## src/rtl/pcs_pkg.sv

```systemverilog
// Shared PCS TX definitions: sync headers, the idle control block and controller state types.
package pcs_pkg;

    localparam int unsigned BLK_DATA_W = 64;
    localparam int unsigned HDR_W      = 2;
    localparam int unsigned WORD_W     = 32;

    localparam logic [HDR_W-1:0]      SYNC_DATA     = 2'b01;
    localparam logic [HDR_W-1:0]      SYNC_CTRL     = 2'b10;
    localparam logic [7:0]            BLK_TYPE_IDLE = 8'h1E;
    localparam logic [BLK_DATA_W-1:0] IDLE_BLOCK    = {56'h0, BLK_TYPE_IDLE};

    typedef enum logic [1:0] {
        ST_RESET,
        ST_INIT,
        ST_RUN
    } ctrl_state_t;

    typedef enum logic {
        PH_LO,
        PH_HI
    } phase_t;

    // One 66-bit encoded block: sync header above the payload.
    typedef struct packed {
        logic [HDR_W-1:0]      hdr;
        logic [BLK_DATA_W-1:0] data;
    } pcs_blk_t;

    localparam pcs_blk_t IDLE_BLK = '{hdr: SYNC_CTRL, data: IDLE_BLOCK};

endpackage

```

## src/rtl/pcs_cadence_mon.sv

```systemverilog
// Watches the gearbox pause cadence: words between pauses must be PAUSE_PERIOD-1; raises a sticky error.
module pcs_cadence_mon #(
    parameter int unsigned PAUSE_PERIOD = 32
) (
    input  logic i_clk,
    input  logic i_reset_n,
    input  logic i_valid,
    input  logic i_pause,
    output logic o_cadence_err
);

    localparam int unsigned       CNT_W   = 6;
    localparam logic [CNT_W-1:0]  CNT_MAX = CNT_W'(PAUSE_PERIOD);
    localparam logic [CNT_W-1:0]  CNT_EXP = CNT_W'(PAUSE_PERIOD - 1);

    logic [CNT_W-1:0] word_cnt_q, word_cnt_d;
    logic             seen_pause_q, seen_pause_d;
    logic             err_q, err_d;

    // The first pause only aligns the counter; later pauses are checked against it.
    always_comb begin
        word_cnt_d   = word_cnt_q;
        seen_pause_d = seen_pause_q;
        err_d        = err_q;
        if (i_pause) begin
            if (seen_pause_q && (word_cnt_q != CNT_EXP)) begin
                err_d = 1'b1;
            end
            seen_pause_d = 1'b1;
            word_cnt_d   = '0;
        end else if (i_valid && (word_cnt_q != CNT_MAX)) begin
            word_cnt_d = word_cnt_q + 1'b1;
        end
        if (word_cnt_q == CNT_MAX) begin
            err_d = 1'b1;
        end
    end

    always_ff @(posedge i_clk) begin
        if (!i_reset_n) begin
            word_cnt_q   <= '0;
            seen_pause_q <= 1'b0;
            err_q        <= 1'b0;
        end else begin
            word_cnt_q   <= word_cnt_d;
            seen_pause_q <= seen_pause_d;
            err_q        <= err_d;
        end
    end

    assign o_cadence_err = err_q;

endmodule

```

## src/rtl/pcs_tx_gearbox_ctrl.sv

```systemverilog
// Feeds 66-bit encoded blocks to the 32-bit TX gearbox as low/high word pairs, inserting idles as needed.
// Optional statistics counters are enabled with the PCS_TX_GB_CTRL_STATS_EN macro.
module pcs_tx_gearbox_ctrl
    import pcs_pkg::*;
#(
    parameter int unsigned PAUSE_PERIOD     = 32,
    parameter int unsigned INIT_IDLE_BLOCKS = 4
) (
    input  logic                  i_clk,
    input  logic                  i_reset_n,
    input  logic [BLK_DATA_W-1:0] i_blk_data,
    input  logic [HDR_W-1:0]      i_blk_hdr,
    input  logic                  i_blk_valid,
    output logic                  o_blk_ready,
    input  logic                  i_gb_pause,
    output logic [WORD_W-1:0]     o_gb_data,
    output logic [HDR_W-1:0]      o_gb_hdr,
    output logic                  o_gb_sob,
    output logic                  o_gb_valid,
    output logic                  o_cadence_err
`ifdef PCS_TX_GB_CTRL_STATS_EN
    ,
    output logic [15:0]           o_idle_ins_cnt,
    output logic [15:0]           o_pause_cnt
`endif
);

    localparam int unsigned            INIT_CNT_W = 4;
    localparam logic [INIT_CNT_W-1:0]  INIT_LAST  = INIT_CNT_W'(INIT_IDLE_BLOCKS - 1);

    ctrl_state_t           state_q, state_d;
    phase_t                phase_q, phase_d;
    pcs_blk_t              blk_q, blk_d;
    logic [INIT_CNT_W-1:0] init_cnt_q, init_cnt_d;
    logic                  valid_q, valid_d;

    logic advance_c;
    logic hi_adv_c;
    logic blk_ready_c;

    assign advance_c   = valid_q && !i_gb_pause;
    assign hi_adv_c    = advance_c && (phase_q == PH_HI);
    // Never claim acceptance in a cycle whose state is about to be discarded by reset.
    assign blk_ready_c = i_reset_n && hi_adv_c && (state_q == ST_RUN);

    always_comb begin
        state_d    = state_q;
        phase_d    = phase_q;
        blk_d      = blk_q;
        init_cnt_d = init_cnt_q;
        valid_d    = valid_q;

        if (advance_c) begin
            phase_d = (phase_q == PH_LO) ? PH_HI : PH_LO;
        end

        case (state_q)
            ST_RESET: begin
                valid_d = 1'b1;
                state_d = ST_INIT;
            end
            ST_INIT: begin
                if (hi_adv_c) begin
                    blk_d      = IDLE_BLK;
                    init_cnt_d = init_cnt_q + 1'b1;
                    if (init_cnt_d >= INIT_LAST) begin
                        state_d = ST_RUN;
                    end
                end
            end
            ST_RUN: begin
                if (hi_adv_c) begin
                    blk_d = i_blk_valid ? '{hdr: i_blk_hdr, data: i_blk_data} : IDLE_BLK;
                end
            end
            default: begin
                state_d = ST_RESET;
            end
        endcase
    end

    always_ff @(posedge i_clk) begin
        if (!i_reset_n) begin
            state_q    <= ST_RESET;
            phase_q    <= PH_LO;
            blk_q      <= IDLE_BLK;
            init_cnt_q <= '0;
            valid_q    <= 1'b0;
        end else begin
            state_q    <= state_d;
            phase_q    <= phase_d;
            blk_q      <= blk_d;
            init_cnt_q <= init_cnt_d;
            valid_q    <= valid_d;
        end
    end

    assign o_gb_data   = (phase_q == PH_LO) ? blk_q.data[WORD_W-1:0] : blk_q.data[BLK_DATA_W-1:WORD_W];
    assign o_gb_hdr    = blk_q.hdr;
    assign o_gb_sob    = (phase_q == PH_LO) && valid_q;
    assign o_gb_valid  = valid_q;
    assign o_blk_ready = blk_ready_c;

    pcs_cadence_mon #(
        .PAUSE_PERIOD (PAUSE_PERIOD)
    ) u_cadence_mon (
        .i_clk         (i_clk),
        .i_reset_n     (i_reset_n),
        .i_valid       (valid_q),
        .i_pause       (i_gb_pause),
        .o_cadence_err (o_cadence_err)
    );

`ifdef PCS_TX_GB_CTRL_STATS_EN
    localparam int unsigned STAT_W = 16;

    logic [STAT_W-1:0] idle_ins_cnt_q, idle_ins_cnt_d;
    logic [STAT_W-1:0] pause_cnt_q, pause_cnt_d;

    // Idle insertions saturate; pause cycles wrap.
    always_comb begin
        idle_ins_cnt_d = idle_ins_cnt_q;
        pause_cnt_d    = pause_cnt_q;
        if (blk_ready_c && !i_blk_valid && (idle_ins_cnt_q != '1)) begin
            idle_ins_cnt_d = idle_ins_cnt_q + 1'b1;
        end
        if (i_gb_pause) begin
            pause_cnt_d = pause_cnt_q + 1'b1;
        end
    end

    always_ff @(posedge i_clk) begin
        if (!i_reset_n) begin
            idle_ins_cnt_q <= '0;
            pause_cnt_q    <= '0;
        end else begin
            idle_ins_cnt_q <= idle_ins_cnt_d;
            pause_cnt_q    <= pause_cnt_d;
        end
    end

    assign o_idle_ins_cnt = idle_ins_cnt_q;
    assign o_pause_cnt    = pause_cnt_q;
`endif

endmodule

```

## config.mk

```make
export PLATFORM = asap7
export DESIGN_NAME = pcs_tx_gearbox_ctrl
export DESIGN_NICKNAME = d
export VERILOG_FILES = /design/src/rtl/pcs_pkg.sv /design/src/rtl/pcs_cadence_mon.sv /design/src/rtl/pcs_tx_gearbox_ctrl.sv
export SDC_FILE = /design/constraint.sdc
export NUM_CORES = 1
export LEC_CHECK = 0
export ABC_AREA = 1
export BUFFER_PORTS_ARGS = -buffer_cell BUFx4_ASAP7_75t_R
export CORE_UTILIZATION = 60
export CORNER = BC
export DETAILED_ROUTE_END_ITERATION = 7
export GPL_TIMING_DRIVEN = 0
export PLACE_DENSITY = 0.95
export SYNTH_ARGS = -nofsm -noshare
export SYNTH_HDL_FRONTEND = slang
export SYNTH_SLANG_ARGS = --single-unit
```

## constraint.sdc

```tcl
# times in ps, capacitances in fF
create_clock -name i_clk -period 260 [get_ports i_clk]
set_input_delay 26 -clock i_clk [delete_from_list [all_inputs] [get_ports i_clk]]
set_output_delay 26 -clock i_clk [all_outputs]
set_load 1 [all_outputs]
```

Word level (Yosys, flattened, before mapping)
Index checks and enable logic that the tools add are counted.
Widths: inputs -> output; s select.

cells by class
  add/sub/neg operators = 2
  $lt $le $gt $ge = 1
  equality and inequality tests = 8
  mux-type cells = 12
  bitwise operators = 3
  reductions and logical operators = 17

operators with widths
  operator             count
  $mux 66              3
  $pmux 66 s2          1
  $mux 32              1
  $logic_and 1x1->1    7
  $add 6x1->6 const B  1
  $eq 6x6->1 const B   1
  $ne 2x2->1 const B   3
  $ne 6x5->1 const B   1
  $ne 6x6->1 const B   1
  $pmux 2 s3           1
  $reduce_and 3->1     2
  $reduce_bool 2->1    3
  $add 4x1->4 const B  1
  $ge 4x2->1 const B   1
  $mux 1               4
  $mux 2               2
  $reduce_and 2->1     2
  $not 1->1            3
  $eq 2x1->1 const B   1
  $eq 2x2->1 const B   1
  $logic_not 2->1      1
  $reduce_or 2->1      1
  $logic_not 1->1      1

storage, ports and cells
  register bits after elaboration = 82
  bits of input ports = 70
  output and inout bits = 38
  word-level logic and storage cells = 52

Depth between registers and ports, before layout
Gate-level depths: netlist (run 1).

  word-level depth = 5
  depth in mapped cells = 8
  mapped depth without buffers = 7

Hierarchy
Synthesis (run 1) repeated with hierarchy kept, for this count alone.

second synthesis, totals
  cells, all modules = 552
  area total of the unflattened synthesis = 69.474 um2

modules (own cells, without submodules)
  module               times used  cells an instance  area each (um2)  seq. area each (um2)
  pcs_tx_gearbox_ctrl  1           497                62.534           21.578
  pcs_cadence_mon      1           55                 6.940            2.333

Least setup slack after synthesis (run 1)
No wires, ideal clock.

  kind = register to register
  start = register state_q[0]
  end = register blk_q[6] (netlist name)
  setup time = 15.2 ps
  arrival = 158.2 ps
  required time = 244.8 ps
  setup slack = 86.6 ps
  cell stages (with the launch flop) = 9
  buffers on the path = 2
  clock period less this slack = 173.4 ps
  path through = DFFHQNx1 > INVx2 > NOR2x1 > INVx1 > AOI21x1 > BUFx6f > BUFx6f > OA21x2 > NOR2x2

between the ends
  word-level cells in the longest chain between the ends = 3

RTL lines
  element                                                           line                       RTL
  start: declaration                                                pcs_tx_gearbox_ctrl.sv:31  ctrl_state_t state_q, state_d;
  start signal: assignment                                          pcs_tx_gearbox_ctrl.sv:90  state_q <= state_d;
  $eq 2x2->1 or $eq 2x1->1 (tied branches)                          pcs_tx_gearbox_ctrl.sv:57  case (state_q)
  $ne 2x2->1 (no source line) or $reduce_bool 2->1 (tied branches)  n/a
  $reduce_and 3->1 (no source line)                                 n/a
  end signal: assignment                                            pcs_tx_gearbox_ctrl.sv:92  blk_q <= blk_d;
  end: declaration                                                  pcs_tx_gearbox_ctrl.sv:33  pcs_blk_t blk_q, blk_d;

Parallel ways exist; a longest one is shown, timed or not.
A chain may end at the register's enable or synchronous reset.

Worst setup path after layout (run 1)
  start = register phase_q
  end = output o_gb_data[29]

between the ends
  word-level cells in the longest chain between the ends = 1

RTL lines
  element                   line                       RTL
  start: declaration        pcs_tx_gearbox_ctrl.sv:32  phase_t phase_q, phase_d;
  start signal: assignment  pcs_tx_gearbox_ctrl.sv:91  phase_q <= phase_d;
  $mux 32                   pcs_tx_gearbox_ctrl.sv:98  assign o_gb_data = (phase_q == PH_LO) ? blk_q.data[WORD_W-1:0] : blk_q.data[BLK_DATA_W-1:WORD_W];
  end: declaration          pcs_tx_gearbox_ctrl.sv:16  output logic [WORD_W-1:0] o_gb_data,

No other way between the ends.

==> metrics.md, run 1 <==
| Metric | Value |
|---|---|
| Status | `finished, final reports clean` |
| Clock-pin slew on the worst setup and hold paths | `between 20 and 30 ps` |
| Seq/Total Area, Yosys | `between 30% and 40%` |
| M2 Wirelength | `472 um` |
| Synth warnings | `1` |
| Netlist cell types | `23` |
| CTS Buf Count | `9` |
| Pre-antenna DRT Iters | `2` |
| CTS sink cnt | `just over 80` |
| Slowest cell delay on critical path | `around 47 ps` |
| Crit end category | `output pin` |
| Final Hold Fails | `0` |
| Peak supply drop | `0.004978 V` |
| Fin nets | `785` |
| WL M3 | `660 um` |
| GRT Overall Usage | `10.41%` |
| Crit-path max FO | `10` |
| RePlAce Congestion | `around 0.52` |
| Initial core utilization | `between 60% and 70%` |
| CP startpoint | `phase_q` |
| CTS tree | `done` |
| Core Region | `between 100 and 150 um2` |
| Syn nets | `662` |
| Max H-tree Level | `3` |
| Worst Skew | `approximately 3.4 ps` |
| PostCTS Resize Cnt | `0` |
| Worst skew pair latency | `~47 ps` |
| Critical setup path kind | `flop to output pin` |
| Most frequent cells in the layout | `INVx1 (137), BUFx4 (106), NOR2x1 (103)` |
| Fin crit period | `around 240 ps` |
| Drt total wl | `between 1000 and 1500 um` |
| Quantity of I/O buffers inserted on ports | `approximately 110` |
| Flop and latch count out of synthesis | `82` |
| Dpl hpwl | `approximately 1100 um` |
| Die width | `12.59 um` |
| Share of layout cells above drive strength 1 | `34.86%` |
| Routed length on M4 | `123 um` |
| Commonest non-fill, non-tap cell in the layout | `INVx1` |
| Most frequent cell on the critical path | `BUFx2` |
| Hold Crit Class | `primary input to flop` |
| RSZ-0062 raised after global routing | `no` |
| ANT nets after route | `0` |
| Crit path arrival time | `213 ps` |
| Setup TNS | `0 ps` |
| Die height | `~13 um` |
| Setup crit start kind | `flop` |
| Die footprint | `~160 um2` |
| CP Cell Sequence | `BUFx2 -> BUFx2 -> NOR2x1 -> AO21x1 -> BUFx4` |
| Syn Inst Count | `roughly 590` |
| WL/cell | `1.662 um` |
| First-pass GRT wire length | `~2200 um` |
| Slew Viols, Final | `0` |
| Worst-Margin Slew | `between 50 and 60 ps` |
| Routed vias/inst | `around 6` |
| Antenna diodes | `0` |
| Cell area after layout | `82.20 um2` |
| Max cap viols | `0` |
| Root Driver | `BUFx2` |
| Pin count of the biggest net entering global routing | `13` |
| Vias in the first global route | `between 4000 and 5000` |
| # setup viols final | `0` |
| Clk buf depth | `2` |
| Area of the mapped netlist | `approximately 67 um2` |
| Avg Synthesized Cell Area | `0.1137 um2` |
| Worst path slowest cell | `DFFHQNx1` |
| Fmax | `around 4200 MHz` |
| Cell Pwr Density | `around 11000 nW/um2` |
| CP Data Required Time | `roughly 230 ps` |
| Grt total ovfl | `0` |
| Slew HR | `83.36%` |
| Leakage | `56.22 nW` |
| I/O pins | `around 110` |
| Dpl cell area | `roughly 80 um2` |
| Reg2reg start | `state_q[0]` |
| Area growth syn-to-layout | `22.11%` |
| Iter 0 DRT Violations | `58` |
| Min-delay src | `i_blk_data[20]` |
| FP Rows | `38` |
| Period utilization | `91.86%` |
| Vias after detailed routing | `4893` |
| Drt drc | `0` |
repair_timing:
item	CTS	global route
setup buffers	0	0
endpoints found under the hold margin	5	1
hold buffers	5	1
final cells by class:
class / instances / area [um2]
Clock buffer: 15 / 1.341
Buffer: 40 / 3.966
Tap cell: 76 / 2.216
Inverter: 138 / 6.051
Sequential cell: 82 / 23.91
Fill cell: 549 / 25.84
Multi-Input combinational cell: 332 / 33.39
Clock inverter: 1 / 0.07290
Timing Repair Buffer: 112 / 11.26
through the flow:
step | cells | setup slack (ps) | power, mW | hold slack [ps] | utilization (%)
floorplan | 592 | 86.56 | 0.6050 | 29.17 | -
global placement | 774 | 75.93 | 0.6651 | 37.74 | 74.37
detailed placement | 774 | 74.66 | 0.6671 | 39.05 | 74.37
CTS | 795 | 19.29 | 0.9178 | 0.2630 | 76.02
global route | 796 | 12.07 | 0.9379 | 2.572 | 76.09
finish | 796 | 21.16 | 0.9158 | 4.476 | 76.09
Yosys cell counts:
cell type,number,area (um2)
DFFHQNx1,82,23.91
AO21x1,36,3.149
BUFx2,24,1.750
BUFx3,2,0.1750
NAND2x1,21,1.837
OA21x2,69,7.042
OAI22x1,1,0.1458
NAND2x2,1,0.1458
INVx1,137,5.992
NOR2x2,5,0.7290
AOI211x1,2,0.3499
OR2x2,2,0.1750
AND3x1,4,0.3499
BUFx6f,14,2.041
NOR3x1,1,0.1604
OAI21x1,70,8.165
AOI221x1,1,0.2041
AND2x2,2,0.1750
INVx2,1,0.05832
XOR2x2,3,0.4811
AND4x1,1,0.1021
AOI21x1,10,1.166
NOR2x1,103,9.010
final timing paths:
path | slack (ps) | to | cells past startpoint
max reg2reg | 74 | blk_q[8] | 7
min | 4 | blk_q[20] | 4
min reg2reg | 40 | u_cadence_mon.seen_pause_q | 1
max | 21 | o_gb_data[29] | 5
registers in the layout, indices dropped and copies added (netlist names):
signal and cells:
u_cadence_mon.o_cadence_err 1, o_gb_hdr 2, u_cadence_mon.word_cnt_q 6, o_gb_valid 1, u_cadence_mon.seen_pause_q 1, blk_q 64
phase_q 1, init_cnt_q 4, state_q 2
power breakdown:
group          switching (mW)  internal (mW)
clock network           0.159          0.107
registers             0.00633          0.487
logic                  0.0755         0.0810
critical path: cells and delay by family (launching register included):
kind / cells / cell delay (ps)
AO/OA/AOI/OAI: 1 / 18
buffers and inverters: 3 / 83
flip-flops: 1 / 47
AND/OR/NAND/NOR: 1 / 15
metal layers:
layer  global-route usage [%]  share of wire (%)  up-vias
M1                          -                  -     2048
M7                          0                  0        -
M4                      2.392                9.3       74
M6                          0                  0        0
M2                      22.74                 36     2496
M3                      21.40                 50      275
M5                      4.198                5.1        0
kinds of logic (layout without fill, tap and decap cells):
kind of cell / Yosys count / after routing / synth area share (%)
compound gates: 189 / 189 / 30.04
xor+xnor: 3 / 3 / 0.7147
buf+inv: 178 / 306 / 14.88
flops: 82 / 82 / 35.52
simple gates: 140 / 140 / 18.84
No activity file was read; power rests on OpenSTA's default activity.
==> inputs of run 2 (changes only) <==
--- a/config.mk
+++ b/config.mk
@@ -7,6 +7,7 @@
 export LEC_CHECK = 0
 export ABC_AREA = 1
 export BUFFER_PORTS_ARGS = -buffer_cell BUFx4_ASAP7_75t_R
+export CORE_MARGIN = 2
 export CORE_UTILIZATION = 60
 export CORNER = BC
 export DETAILED_ROUTE_END_ITERATION = 7
@@ -14,4 +15,6 @@
 export PLACE_DENSITY = 0.95
 export SYNTH_ARGS = -nofsm -noshare
 export SYNTH_HDL_FRONTEND = slang
+export SYNTH_HIERARCHICAL = 1
+export SYNTH_MINIMUM_KEEP_SIZE = 0
 export SYNTH_SLANG_ARGS = --single-unit
==> run 2 against run 1 <==
Net effect: clock-buffer cell count shrank 2; die area is 37% higher; global-route usage shrank 1.5 points; register-to-register slack worse by 3 ps; power rose by 8.5%; area after synthesis rose by 3.2%; setup slack improved by 3.3 ps; maximum frequency grew 1.4%; utilization is 3.2 points higher; wire length up 19%; largest cell class unchanged; largest power group unchanged.
==> metrics.md, run 2 <==
| Metric | Value |
|---|---|
| Status | `finished, final reports clean` |
| Die width | `14.76 um (+17%)` |
| Crit path arrival time | `210 ps (-3 ps)` |
| Internal cell power | `729.5 uW (+8.0%)` |
| First-pass GRT wire length | `2498 um (+14%)` |
| Top FF cell, synth | `DFFHQNx1` |
| Cell Pwr Density | `11140 nW/um2 (about the same)` |
| Cell area after layout | `89.23 um2 (+8.5%)` |
| Slew Viols, Final | `0 (unchanged)` |
| Post CTS Setup Buffer Count | `0 (unchanged)` |
| Worst path slowest cell | `DFFHQNx1` |
| ANT nets after route | `0 (unchanged)` |
| Fmax | `4246 MHz (+1.4%)` |
| Grt total ovfl | `0 (unchanged)` |
| Total net switching power | `264.1 uW (+9.8%)` |
| WL/cell | `1.919 um (+15%)` |
| Leakage | `57.94 nW (+3.1%)` |
| Worst-Margin Slew | `84.90 ps (+31.66 ps)` |
| Synth warnings | `33 (+32)` |
| RSZ-0062 raised after global routing | `no` |
| R2R Setup Slk | `70 ps (-3 ps)` |
| Critical setup path kind | `flop to output pin` |
| Clk buf depth | `2 (unchanged)` |
| Pre-antenna DRT Iters | `2 (unchanged)` |
| Period utilization | `90.59% (-1.3 points)` |
| Slew HR | `73.47% (-9.9 points)` |
| Most frequent cells in the layout | `BUFx4 (116), BUFx2 (92), INVx1 (87)` |
| Fin nets | `805 (+2.5%)` |
| Dominant cells by area after synthesis | `DFFHQNx1 (34%), AOI21x1 (14%), OAI21x1 (12%), NOR2x2 (9.2%), NOR2x1 (8.2%)` |
| Sequential power share | `49.7% (-4.2 points)` |
| Root Driver | `BUFx4` |
| Flop and latch count out of synthesis | `82 (unchanged)` |
| Die height | `14.76 um (+17%)` |
| CP Cell Sequence | `BUFx2 -> BUFx2 -> NOR2x1 -> AO21x1 -> BUFx4` |
| Crit-path leading delay family | `buffers and inverters` |
| Dpl hpwl | `1218 um (+16%)` |
| CTS tree | `done` |
| RePlAce Congestion | `0.5576 (+7.1%)` |
| Fin crit period | `235.5 ps (-3.315 ps)` |
| Initial core utilization | `61.71% (-0.60 points)` |
| Netlist cell types | `24 (+4.3%)` |
| Commonest non-fill, non-tap cell in the layout | `BUFx4` |
| Most frequent cell on the critical path | `BUFx2` |
| # setup viols final | `0 (unchanged)` |
| Worst skew pair latency | `48 ps (about the same)` |
| Register Area | `23.91 um2 (unchanged)` |
| Peak supply drop | `0.006554 V (+32%)` |
| Core Region | `112.6 um2 (+4.2%)` |
| CTS Buf Count | `9 (unchanged)` |
| Vias after detailed routing | `5151 (+5.3%)` |
| Seq/Total Area, Yosys | `34.42% (-1.1 points)` |
| Largest register FFs | `64 (unchanged)` |
| FILL cells | `491 (-11%)` |
| Die footprint | `217.9 um2 (+37%)` |
| Area of the multi-input gates | `37.43 um2 (+12%)` |
| Area leader, netlist | `DFFHQNx1` |
| Hold Crit Class | `primary input to flop` |
| Dpl cell area | `82.67 um2 (+2.9%)` |
| Setup TNS | `0 ps (unchanged)` |
| Drt drc | `0 (unchanged)` |
| Area of the mapped netlist | `69.47 um2 (+3.2%)` |
| Crit end category | `output pin` |
| Iter 0 DRT Violations | `128 (+120%)` |
| Crit-path max FO | `10 (unchanged)` |
| FP Rows | `39 (+2.6%)` |
| Dominant cell by count in the synthesized netlist | `INVx1` |
| Pin count of the biggest net entering global routing | `14 (+1)` |
| CTS sink cnt | `82 (unchanged)` |
| Top reg by flops | `blk_q` |
| GRT Overall Usage | `8.873% (-1.5 points)` |
| Sw Share | `26.58% (+0.32 points)` |
| Async SR Flop Fraction | `0% (unchanged)` |
| Clock-pin slew on the worst setup and hold paths | `20 ps (-10 ps)` |
| Clock power frac | `32.9% (+3.9 points)` |
| Avg Synthesized Cell Area | `0.1259 um2 (+11%)` |
| Final Hold Fails | `0 (unchanged)` |
| Drt total wl | `1570 um (+19%)` |
| Routed vias/inst | `6.297 (+2.4%)` |
| Top flop regs | `blk_q: 64 flops, u_cadence_mon/word_cnt_q: 6 flops, init_cnt_q: 4 flops` |
| Share of layout cells above drive strength 1 | `38.92% (+4.1 points)` |
| I/O pins | `108 (unchanged)` |
| Setup crit start kind | `flop` |
| Syn nets | `622 (-6.0%)` |
| Hold depth | `5 (+1)` |
| Max H-tree Level | `3 (unchanged)` |
| Quantity of I/O buffers inserted on ports | `107 (+0.94%)` |
| Vias in the first global route | `5043 (+3.6%)` |
| Synth top area share | `34.42% (-1.1 points)` |
| Critical path depth | `5 (unchanged)` |
| Reg2Reg Depth | `8 (+1)` |
| Syn Inst Count | `552 (-6.8%)` |
| Slowest cell delay on critical path | `41 ps (-6 ps)` |
| Antenna diodes | `0 (unchanged)` |
| Total power draw | `993.7 uW (+8.5%)` |
| Area growth syn-to-layout | `28.44%` |
| Synth top cells by count | `INVx1 (87), AOI21x1 (82), DFFHQNx1 (82), OAI21x1 (69), NOR2x1 (65)` |
| Comb pwr share | `17.4% (+0.3 points)` |
| CP Data Required Time | `234 ps (about the same)` |
| Bufs and invs on worst path | `3 (unchanged)` |
| Max cap viols | `0 (unchanged)` |
| Worst Skew | `2.971 ps (-0.4739 ps)` |
[run 2: cell count changes in the layout (fill, tap and decap cells not counted), moves of 13 or more]
| cell | before | now |
|---|---|---|
| AOI21x1 | 10 | 82 |
| BUFx2 | 42 | 92 |
| BUFx6f | 14 | 1 |
| INVx1 | 137 | 87 |
| NOR2x1 | 103 | 65 |
| NOR2x2 | 5 | 44 |
| OA21x2 | 69 | 4 |
[run 2: per-layer routing]
metal	share of wire [%]	track usage [%]	routed length (um)
M2	35	18.64	547
M3	49	18.46	775
M4	9.8	2.961	154
M5	6.0	3.030	94
M6	0	0	0
M7	0	0	0
[run 2: final cells by class]
cell class,count,share of cell area (%)
Clock inverter,3,0.2778
Tap cell,78,2.549
Buffer,38,4.510
Multi-Input combinational cell,340,41.94
Sequential cell,82,26.80
Clock buffer,13,1.765
Timing Repair Buffer,172,17.55
Inverter,92,4.608
[run 2: timing repair]
action                    4_1_cts  5_1_grt
hold endpoints to repair       59        6
gates resized for setup         0        0
hold buffers                   59        6
[run 2: cells by family (layout without fill, tap and decap cells)]
group	Yosys count	in the layout	share of synthesized area, %
AO/OA/AOI/OAI	191	191	30.56
AND/OR/NAND/NOR	147	147	22.85
buffers and inverters	130	318	11.71
flip-flops	82	82	34.42
XOR/XNOR	2	2	0.4617
[run 2: path summary, 6_finish.rpt]
path | startpoint | end
setup / recovery | phase_q | o_gb_data[16]
hold / removal | i_blk_hdr[1] | o_gb_hdr[1]
setup reg to reg | o_gb_valid | blk_q[52]
hold reg to reg | blk_q[31] | blk_q[31]
[run 2: power groups by stage]
stage | logic, mW | clock network, mW | registers, mW
after floorplan | 0.0848 | 0 | 0.512
after detailed placement | 0.150 | 0 | 0.513
after CTS | 0.171 | 0.325 | 0.494
after global placement | 0.148 | 0 | 0.513
after global routing | 0.180 | 0.341 | 0.494
final | 0.173 | 0.327 | 0.494
[run 2: tightest hold or removal path, cell delays in order]
cell	delay (ps)
BUFx4	15
INVx1	6
NAND2x1	7
AOI21x1	7
NAND2x1	6
[run 2: stage by stage]
step                      worst slack (ps)  utilization [%]  instances  hold slack [ps]
after detailed placement             66.72            73.43        737            38.24
after CTS                            27.72            78.87        812          0.04649
after floorplan                      86.52                -        552            28.49
final                                24.48            79.25        818            7.604
after global routing                 17.22            79.25        818            6.158
after global placement               68.49            73.43        737            37.54
==> inputs of run 3 (changes only) <==
--- a/config.mk
+++ b/config.mk
@@ -8,11 +8,11 @@
 export ABC_AREA = 1
 export BUFFER_PORTS_ARGS = -buffer_cell BUFx4_ASAP7_75t_R
 export CORE_MARGIN = 2
-export CORE_UTILIZATION = 60
+export CORE_UTILIZATION = 45
 export CORNER = BC
 export DETAILED_ROUTE_END_ITERATION = 7
 export GPL_TIMING_DRIVEN = 0
-export PLACE_DENSITY = 0.95
+export PLACE_DENSITY = 0.8
 export SYNTH_ARGS = -nofsm -noshare
 export SYNTH_HDL_FRONTEND = slang
 export SYNTH_HIERARCHICAL = 1
==> run 3 against run 2 <==
Net effect: final cell count increased by 1.5%; sequential cell count did not move; worst hold slack lost 0.73 ps; setup slack improved by 1.5 ps; clock-buffer cell count grew 2; sequential power about the same.
==> metrics.md, run 3 (synthesis gave the netlist of run 2 again) <==
| Metric | Value |
|---|---|
| Slew HR | `70.95% (-2.5 points)` |
| Initial core utilization | `46.24% (-15 points)` |
| DP Cell Count | `749 (+1.6%)` |
| Crit path arrival time | `208 ps (-2 ps)` |
| Fin util | `59.52% (-20 points)` |
| Clk buf depth | `2 (unchanged)` |
| Share of layout cells above drive strength 1 | `38.92% (unchanged)` |
| Crit-path max FO | `10 (unchanged)` |
| Worst path slowest cell | `DFFHQNx1` |
| Max H-tree Level | `3 (unchanged)` |
| R2R Setup Slk | `72 ps (+2 ps)` |
| Largest register FFs | `64 (unchanged)` |
| Fin crit period | `234.0 ps (-1.533 ps)` |
| CTS tree | `done` |
| Iter 0 DRT Violations | `95 (-26%)` |
| Max cap viols | `0 (unchanged)` |
| Cell Pwr Density | `10870 nW/um2 (-2.4%)` |
| Min-delay src | `i_blk_data[4]` |
| ANT nets after route | `0 (unchanged)` |
| Root Driver | `BUFx4` |
| Area growth syn-to-layout | `28.73%` |
| Status | `finished, final reports clean` |
| Leakage | `57.76 nW (-0.32%)` |
| Worst-Margin Slew | `92.97 ps (+8.069 ps)` |
| Peak supply drop | `0.003842 V (-41%)` |
| Top flop regs | `blk_q: 64 flops, u_cadence_mon/word_cnt_q: 6 flops, init_cnt_q: 4 flops` |
| Die width | `16.43 um (+11%)` |
| Period utilization | `90.00% (-0.59 points)` |
| Commonest non-fill, non-tap cell in the layout | `BUFx4` |
| GRT Overall Usage | `7.107% (-1.8 points)` |
| Antenna diodes | `0 (unchanged)` |
| WL/cell | `1.841 um (-4.1%)` |
| Hold Crit Class | `primary input to flop` |
| Final Hold Fails | `0 (unchanged)` |
| Slew Viols, Final | `0 (unchanged)` |
| Post CTS Setup Buffer Count | `0 (unchanged)` |
| RePlAce Congestion | `0.5849 (+4.9%)` |
| Core Region | `150.2 um2 (+33%)` |
| Critical setup path kind | `flop to output pin` |
| Bufs and invs on worst path | `3 (unchanged)` |
| Reg2reg start | `o_gb_valid` |
| Top reg by flops | `blk_q` |
| Quantity of I/O buffers inserted on ports | `107 (unchanged)` |
| CP Data Required Time | `234 ps (about the same)` |
| CTS sink cnt | `82 (unchanged)` |
| Clock-pin slew on the worst setup and hold paths | `19 ps (about the same)` |
| Hold depth | `5 (unchanged)` |
| Fmax | `4274 MHz (+0.66%)` |
| Most frequent cell on the critical path | `BUFx2` |
| Pin count of the biggest net entering global routing | `13 (-1)` |
| Hold WS | `6.878 ps (-0.7265 ps)` |
| Grt total ovfl | `0 (unchanged)` |
| FILL cells | `746 (+52%)` |
| Pre-antenna DRT Iters | `4 (+2)` |
| FP Rows | `45 (+15%)` |
| Routed vias/inst | `5.982 (-5.0%)` |
| RSZ-0062 raised after global routing | `no` |
| Drt total wl | `1528 um (-2.7%)` |
| Worst reg2reg endpoint | `blk_q[47]` |
| I/O pins | `108 (unchanged)` |
| Hold EP | `blk_q[4]` |
| Setup crit start kind | `flop` |
| # setup viols final | `0 (unchanged)` |
| Worst Skew | `2.376 ps (-0.5949 ps)` |
| Dpl hpwl | `1256 um (+3.1%)` |
| Worst skew pair latency | `47 ps (about the same)` |
| First-pass GRT wire length | `2436 um (-2.5%)` |
| Crit end category | `output pin` |
| Reg2Reg Depth | `8 (unchanged)` |
| Drt drc | `0 (unchanged)` |
| Fin nets | `805 (unchanged)` |
| Most frequent cells in the layout | `BUFx4 (116), BUFx2 (92), INVx1 (87)` |
| Vias after detailed routing | `4965 (-3.6%)` |
| Die height | `16.43 um (+11%)` |
| Layout Cells excl Fill | `830 (+1.5%)` |
| Crit-path leading delay family | `buffers and inverters` |
| Slowest cell delay on critical path | `40 ps (about the same)` |
| Vias in the first global route | `4997 (-0.91%)` |
| Setup TNS | `0 ps (unchanged)` |
| Die footprint | `269.8 um2 (+24%)` |
| CTS Buf Count | `9 (unchanged)` |
| CP Cell Sequence | `BUFx2 -> BUFx2 -> NOR2x1 -> AO21x1 -> BUFx4` |
| PostCTS Resize Cnt | `0 (unchanged)` |
-- run 3: changes by cell type in the layout (fill, tap and decap cells not counted), sizes merged --
cell | previous run | this run
BUF | 223 | 225
INV | 95 | 93
-- run 3: per-stage QoR --
step	power (mW)	setup slack (ps)	area, um2
after global routing	0.9978	19.48	89.43
after detailed placement	0.6636	68.86	83.02
final	0.9725	26.01	89.43
after global placement	0.6617	69.06	83.02
after floorplan	0.5968	86.52	69.47
after CTS	0.9775	25.39	89.43
-- run 3: layout make-up --
type / instances / area [um2] / share of cell area, %
Timing Repair Buffer: 172 / 15.66 / 17.51
Clock buffer: 15 / 1.604 / 1.793
Multi-Input combinational cell: 340 / 37.43 / 41.85
Buffer: 38 / 4.024 / 4.500
Clock inverter: 1 / 0.07290 / 0.08151
Sequential cell: 82 / 23.91 / 26.74
Tap cell: 90 / 2.624 / 2.934
Inverter: 92 / 4.112 / 4.597
-- run 3: timing repair --
| action | 4_1_cts | 5_1_grt |
|---|---|---|
| setup endpoints to repair | 0 | 0 |
| hold buffers | 65 | 0 |
| endpoints found under the hold margin | 65 | 0 |
-- run 3: power by group --
group	total (mW)	switching (mW)	leakage (nW)	internal, mW
sequential	0.494	0.00660	13.3	0.488
combinational	0.172	0.0851	43.2	0.0869
clock	0.306	0.163	1.27	0.143
total	0.973	0.254	57.8	0.718
-- run 3: worst max path at each step --
stage               cells after the start  slack [ps]       endpoint  startpoint
CTS                                     5          25  o_gb_data[18]     phase_q
global placement                        6          69    o_blk_ready   i_reset_n
finish                                  5          26  o_gb_data[19]     phase_q
global route                            5          19  o_gb_data[18]     phase_q
floorplan                               8          87       blk_q[0]  o_gb_valid
detailed placement                      6          69    o_blk_ready   i_reset_n
-- run 3: metal layers --
layer	share of wire [%]	global-route usage, %	vias up	wire length [um]
M3	49	14.57	204	744
M1	-	-	2095	-
M2	37	14.75	2594	570
M4	7.5	2.092	72	114
M6	0	0	0	0
M7	0	0	-	0
M5	6.4	3.119	0	98
-- run 3: worst register-to-register path: cells and delay by family, from the launching register on --
family                 cells  stage delay [ps]
AOI/OAI and AO/OA          1               14
buffers and inverters      3               54
DFF                        1               53
and+or+nand+nor            4               58
